--- config.mk ---
export PLATFORM = asap7
export DESIGN_NAME = lsu_ctrl
export DESIGN_NICKNAME = d
export VERILOG_FILES = /design/src/rtl/lsu_ctrl.sv
export SDC_FILE = /design/constraint.sdc
export NUM_CORES = 1
export LEC_CHECK = 0
export ABC_CLOCK_PERIOD_IN_PS = 320
export BUFFER_PORTS_ARGS = -buffer_cell BUFx3_ASAP7_75t_R
export CORE_MARGIN = 1.2
export CORE_UTILIZATION = 49
export CORNER = TC
export DETAILED_ROUTE_END_ITERATION = 7
export PLACE_DENSITY = 0.88
export SKIP_LAST_GASP = 1
export SYNTH_ARGS = -nofsm -noshare
export SYNTH_HDL_FRONTEND = slang
export SYNTH_SLANG_ARGS = --single-unit
--- constraint.sdc ---
# times in ps, capacitances in fF
create_clock -name clk -period 320 [get_ports clk]
set_clock_uncertainty 5 [all_clocks]
set_input_delay 16 -clock clk [delete_from_list [all_inputs] [get_ports clk]]
set_output_delay 16 -clock clk [all_outputs]
set_load 1 [all_outputs]
--- src/rtl/lsu_ctrl.sv ---
`timescale 1ns/1ps
// MEM-stage load/store sequencer: valid/ready data-memory access, byte lanes, load extension, timeout.
// Optional build macro LSU_MISALIGN_TRAP_EN: misaligned accesses skip the bus and flag misalign_o.
//
// state | meaning
// IDLE  | waiting for mem_read_i / mem_write_i
// REQ   | dmem_req_o held with latched address/enables/data until dmem_ready_i
// RESP  | load accepted, waiting for dmem_rvalid_i
// DONE  | one-cycle completion pulse (done_o), pipeline released
module lsu_ctrl #(
  parameter int unsigned TIMEOUT = 255
) (
  input  logic        clk,
  input  logic        rst,
  input  logic        mem_read_i,
  input  logic        mem_write_i,
  input  logic [2:0]  funct3_i,
  input  logic [31:0] addr_i,
  input  logic [31:0] wdata_i,
  output logic        dmem_req_o,
  output logic        dmem_we_o,
  output logic [31:0] dmem_addr_o,
  output logic [3:0]  dmem_be_o,
  output logic [31:0] dmem_wdata_o,
  input  logic        dmem_ready_i,
  input  logic        dmem_rvalid_i,
  input  logic [31:0] dmem_rdata_i,
  output logic        stall_o,
  output logic        done_o,
  output logic [31:0] rdata_o,
  output logic        bus_err_o,
  output logic        misalign_o
);

  typedef enum logic [1:0] {IDLE, REQ, RESP, DONE} state_t;

  localparam logic [15:0] LAST = 16'(TIMEOUT - 1);

  state_t      state;
  logic        is_rd;
  logic [2:0]  f3_q;
  logic [1:0]  lo_q;
  logic [15:0] cnt;
  logic        mis_q;
  logic        trap;
  logic [3:0]  be_in;
  logic [31:0] wd_in;
  logic [7:0]  lane_b;
  logic [15:0] lane_h;
  logic [31:0] ext;

  always_comb begin
    be_in = 4'b1111;
    wd_in = wdata_i;
    case (funct3_i[1:0])
      2'b00: begin
        be_in = 4'b0001 << addr_i[1:0];
        wd_in = {4{wdata_i[7:0]}};
      end
      2'b01: begin
        be_in = 4'b0011 << {addr_i[1], 1'b0};
        wd_in = {2{wdata_i[15:0]}};
      end
      default: ;
    endcase
  end

`ifdef LSU_MISALIGN_TRAP_EN
  assign trap = ((funct3_i[1:0] == 2'b01) & addr_i[0]) | (funct3_i[1] & (|addr_i[1:0]));
`else
  assign trap = 1'b0;
`endif

  always_comb begin
    lane_b = dmem_rdata_i[7:0];
    case (lo_q)
      2'd1:    lane_b = dmem_rdata_i[15:8];
      2'd2:    lane_b = dmem_rdata_i[23:16];
      2'd3:    lane_b = dmem_rdata_i[31:24];
      default: lane_b = dmem_rdata_i[7:0];
    endcase
    lane_h = lo_q[1] ? dmem_rdata_i[31:16] : dmem_rdata_i[15:0];
    case (f3_q)
      3'b000:  ext = {{24{lane_b[7]}}, lane_b};
      3'b001:  ext = {{16{lane_h[15]}}, lane_h};
      3'b100:  ext = {24'd0, lane_b};
      3'b101:  ext = {16'd0, lane_h};
      default: ext = dmem_rdata_i;
    endcase
  end

  // Combinational so the pipeline freezes in the same cycle the access is seen.
  assign stall_o = ((state == IDLE) && (mem_read_i || mem_write_i)) ||
                   (state == REQ) || (state == RESP);

  assign misalign_o = mis_q;

  always_ff @(posedge clk or posedge rst) begin
    if (rst) begin
      state        <= IDLE;
      is_rd        <= 1'b0;
      f3_q         <= 3'd0;
      lo_q         <= 2'd0;
      cnt          <= 16'd0;
      mis_q        <= 1'b0;
      dmem_req_o   <= 1'b0;
      dmem_we_o    <= 1'b0;
      dmem_addr_o  <= 32'd0;
      dmem_be_o    <= 4'd0;
      dmem_wdata_o <= 32'd0;
      done_o       <= 1'b0;
      rdata_o      <= 32'd0;
      bus_err_o    <= 1'b0;
    end else begin
      case (state)
        IDLE: begin
          if (mem_read_i || mem_write_i) begin
            is_rd <= mem_read_i;
            f3_q  <= funct3_i;
            lo_q  <= addr_i[1:0];
            cnt   <= 16'd0;
            if (trap) begin
              state   <= DONE;
              done_o  <= 1'b1;
              mis_q   <= 1'b1;
              rdata_o <= 32'd0;
            end else begin
              state        <= REQ;
              dmem_req_o   <= 1'b1;
              dmem_we_o    <= ~mem_read_i;
              dmem_addr_o  <= {addr_i[31:2], 2'b00};
              dmem_be_o    <= be_in;
              dmem_wdata_o <= mem_read_i ? 32'd0 : wd_in;
            end
          end
        end
        REQ: begin
          cnt <= cnt + 16'd1;
          if (dmem_ready_i || (cnt == LAST)) begin
            dmem_req_o   <= 1'b0;
            dmem_we_o    <= 1'b0;
            dmem_addr_o  <= 32'd0;
            dmem_be_o    <= 4'd0;
            dmem_wdata_o <= 32'd0;
          end
          // A store completes on acceptance, even in the last allowed cycle.
          if (dmem_ready_i && !is_rd) begin
            state   <= DONE;
            done_o  <= 1'b1;
            rdata_o <= 32'd0;
          end else if (cnt == LAST) begin
            state     <= DONE;
            done_o    <= 1'b1;
            bus_err_o <= 1'b1;
            rdata_o   <= 32'd0;
          end else if (dmem_ready_i) begin
            state <= RESP;
          end
        end
        RESP: begin
          cnt <= cnt + 16'd1;
          if (dmem_rvalid_i) begin
            state   <= DONE;
            done_o  <= 1'b1;
            rdata_o <= ext;
          end else if (cnt == LAST) begin
            state     <= DONE;
            done_o    <= 1'b1;
            bus_err_o <= 1'b1;
            rdata_o   <= 32'd0;
          end
        end
        DONE: begin
          state     <= IDLE;
          done_o    <= 1'b0;
          bus_err_o <= 1'b0;
          mis_q     <= 1'b0;
          rdata_o   <= 32'd0;
          cnt       <= 16'd0;
        end
        default: state <= IDLE;
      endcase
    end
  end

endmodule

==> results.md <==
- Number of max-slew violations in the final report: 0
- Status: complete, but fails checks
- Most frequent cells in the layout: BUFx2_ASAP7_75t_R (315), BUFx3_ASAP7_75t_R (236), INVx1_ASAP7_75t_R (142)
- Worst Path Max Fanout: 21
- Chip width: 16.8 µm
- GPL Wtd Cong: roughly 0.59
- Tightest Pin Transition: 168 ps
- Pin count of the biggest net entering global routing: between 60 and 70
- Number of inserted filler cells in the final layout: ~740
- Final setup violation count: 4
- Synthesized instance count: around 710
- Via count of the first global-routing pass: between 8000 and 9000
- Sequential cell fraction of total power: 0.280
- TritonCTS clock tree: built
- First-pass GRT wire length: between 4 and 5 mm
- Detail-routed net length per standard cell: between 2 and 2.5 µm
- Power per cell area: approximately 17000 nW/µm²
- Final net count: 1471
- Cell types occupying the most area after synthesis: DFFASRHQNx1_ASAP7_75t_R (47%), AO21x1_ASAP7_75t_R (6.2%), INVx1_ASAP7_75t_R (6.2%), AO22x1_ASAP7_75t_R (4.5%), OAI22x1_ASAP7_75t_R (4.5%)
- Number of max-cap violations: 0
- Via count: 10107
- Number of antenna-violating nets in the routed design: 0
- # port buffers: ~210
- Number of distinct standard cells referenced by the synthesized netlist: 34
- Worst reg-to-reg path cell count: 7
- Via-per-instance ratio: roughly 6.8
- Hold violation count in the final report: 0
- Detailed placer's ending HPWL: around 1.9 mm
- Post-Place Cells: approximately 1100
- Clock tree sinks: around 130
- Area used by multi-input combinational logic: roughly 43 µm²
- Library cell with the largest summed area after synthesis: DFFASRHQNx1_ASAP7_75t_R
- Critical path type: flop to flop
- Kind of launch point of the worst setup path: flop
- Portion of total power attributed to the clock network: 0.181
- Worst slew margin: 0.476
- Sequential cell area: 47.8 µm²
- CTS H-Tree Depth: 4
- Worst-Skew Late Latency: 84 ps
- R2r setup slk: -1 ps
- Warnings from Yosys: 1
- Final min period: between 300 and 400 ps
- Initial detailed-routing violation count: approximately 270
- F_max: 3110 MHz
- Die ar.: 281 µm²
- Data required time of the worst path: between 300 and 400 ps
- Critical register-to-register path startpoint: cnt[9]$_DFFE_PP0P_
- P_leak: around 120 nW
- Number of rows created at floorplan: 52
- Synth top area share: 0.472
- Worst IR drop on VDD: 7420 µV
- Post-detailed-route DRC marker count: 0
- Die outline height: roughly 17 µm
- Startpoint of the most critical setup path: cnt[9]$_DFFE_PP0P_
- Buffer type at the clock tree root: BUFx4_ASAP7_75t_R
- CTS Buffer Depth: 2
- Standard cell core area: 201 µm²
- Type of the most critical hold path: primary input to async pin
- Final clock period utilization by the worst path: 1.00
- Synthesis-to-finish area growth: 53.1%
- Arrival time at the worst endpoint: a little under 400 ps
- Sw Pwr: 1.04 mW
- Initial core utilization: 0.504
- Share of layout cells above drive strength 1: 0.536
- Worst-case setup margin in the final layout: -1.47 ps
- Finished layout cell area: approximately 160 µm²
- Setup crit end kind: flop
- Share of the yosys chip area belonging to registers: 0.472
- Total internal power: 1.64 mW
- Switching share of power: 0.387
- #FFs+latches synth: around 130
- Post-route insts no fill: 1482
- Synthesized area divided by synthesized cell count: around 0.14 µm²
- DP Area: between 100 and 150 µm²
- # IOs: 211
- Tot GR Track Use: 0.126
- Overflow left after global routing: 0
- Summed instance area of the synthesized netlist: a little over 100 µm²
- Overall routed net length: roughly 3.3 mm
- Hold slack final: between 2 and 3 ps
- Proportion of power drawn by combinational gates: 0.540
- CTS buffer count: 17
- Pre-CTS setup slack: between 20 and 25 ps
- Clock-pin slew on the worst setup and hold paths: 19 ps
- Most common cell after layout, fill and taps aside: BUFx2_ASAP7_75t_R
- Violations in the final reports: setup timing
- Diodes inserted: 0
- 1st-pass router iterations: 4
[synth_stat cells]
master	count
TIELOx1_ASAP7_75t_R	1
INVx1_ASAP7_75t_R	143
OAI21x1_ASAP7_75t_R	21
TIEHIx1_ASAP7_75t_R	1
BUFx12f_ASAP7_75t_R	2
AO22x2_ASAP7_75t_R	20
AND4x1_ASAP7_75t_R	2
AND3x1_ASAP7_75t_R	6
AND2x2_ASAP7_75t_R	31
OA22x2_ASAP7_75t_R	2
NOR2x1_ASAP7_75t_R	7
XOR2x2_ASAP7_75t_R	6
OR4x1_ASAP7_75t_R	6
OA33x2_ASAP7_75t_R	1
OR2x2_ASAP7_75t_R	12
AND2x4_ASAP7_75t_R	1
OR3x1_ASAP7_75t_R	19
AOI221x1_ASAP7_75t_R	2
AO221x1_ASAP7_75t_R	2
OAI22x1_ASAP7_75t_R	31
DFFASRHQNx1_ASAP7_75t_R	126
OA211x2_ASAP7_75t_R	31
BUFx2_ASAP7_75t_R	40
AOI21x1_ASAP7_75t_R	4
AND5x2_ASAP7_75t_R	1
NOR2x2_ASAP7_75t_R	1
AO21x1_ASAP7_75t_R	72
AO222x2_ASAP7_75t_R	1
AO22x1_ASAP7_75t_R	35
XNOR2x2_ASAP7_75t_R	1
NAND2x1_ASAP7_75t_R	35
OA21x2_ASAP7_75t_R	41
BUFx6f_ASAP7_75t_R	6
AO32x1_ASAP7_75t_R	3
[worst paths after layout]
kind,end
max in group asynchronous,dmem_wdata_o[21]$_DFFE_PP0P_
max reg2reg,rdata_o[12]$_DFFE_PP0N_
min in group clk,rdata_o[27]$_DFFE_PP0N_
max,rdata_o[12]$_DFFE_PP0N_
min,dmem_wdata_o[15]$_DFFE_PP0P_
min reg2reg,rdata_o[19]$_DFFE_PP0N_
[flip-flops by register name, indices dropped and copies added, names as in the netlist]
signal,flops
dmem_req_o,1
rdata_o,32
f3_q,3
dmem_wdata_o,32
bus_err_o,1
is_rd,1
state,2
dmem_we_o,1
cnt,16
dmem_be_o,4
lo_q,2
dmem_addr_o,30
done_o,1
[critical path, cell delays in order (launching register included)]
cell	delay, ps
DFFASRHQNx1_ASAP7_75t_R	68
AND4x1_ASAP7_75t_R	35
AND4x1_ASAP7_75t_R	34
AND5x2_ASAP7_75t_R	51
OA21x2_ASAP7_75t_R	34
BUFx6f_ASAP7_75t_R	34
OAI22x1_ASAP7_75t_R	19
BUFx2_ASAP7_75t_R	22
[final cells by class]
cell class	count	share of cell area
clock buffers	20	0.0257
clock inverters	11	0.00762
inverters	143	0.0405
multi-input cells	394	0.277
flip-flops and latches	126	0.308
well taps	104	0.0196
tie cells	129	0.0364
repair buffers	555	0.285
[power by group through the flow]
| stage | logic (mW) | registers, mW | clock network (mW) |
|---|---|---|---|
| after floorplan | 0.937 | 0.735 | 0 |
| after global placement | 1.25 | 0.750 | 0 |
| after detailed placement | 1.26 | 0.754 | 0 |
| after CTS | 1.38 | 0.743 | 0.481 |
| after global routing | 1.50 | 0.757 | 0.500 |
| final | 1.45 | 0.750 | 0.484 |
[metal layers]
metal  vias to the layer above  part of all wire  wire length (µm)  global-route usage
M7                           -                 0                 0                   0
M6                           0                 0                 0                   0
M5                           2             0.054               181              0.0382
M4                         175              0.14               475              0.0468
M3                        1079              0.53              1760               0.273
M2                        5269              0.28               918               0.258
M1                        3582                 -                 -                   -
[through the flow]
step	total power, mW	utilization	setup TNS [ps]
after global placement	2.00	0.628	0
after global routing	2.76	0.772	-40.0
after detailed placement	2.01	0.628	0
final	2.68	0.772	-3.30
after floorplan	1.67	-	0
after CTS	2.61	0.740	0
[cells by family after synthesis]
family | synth area share
and+or+nand+nor | 0.109
DFF | 0.472
xor gates and xnor gates | 0.0111
other | 0.000864
AOI/OAI and AO/OA | 0.303
buffers and inverters | 0.104
[repair_timing]
action                     4_1_cts  5_1_grt
setup buffers                    3        4
hold endpoints to repair       143       60
gates resized for setup          0        2
setup endpoints to repair        1       13
hold buffers                   233       82
Power figures use the tool's default switching activity.
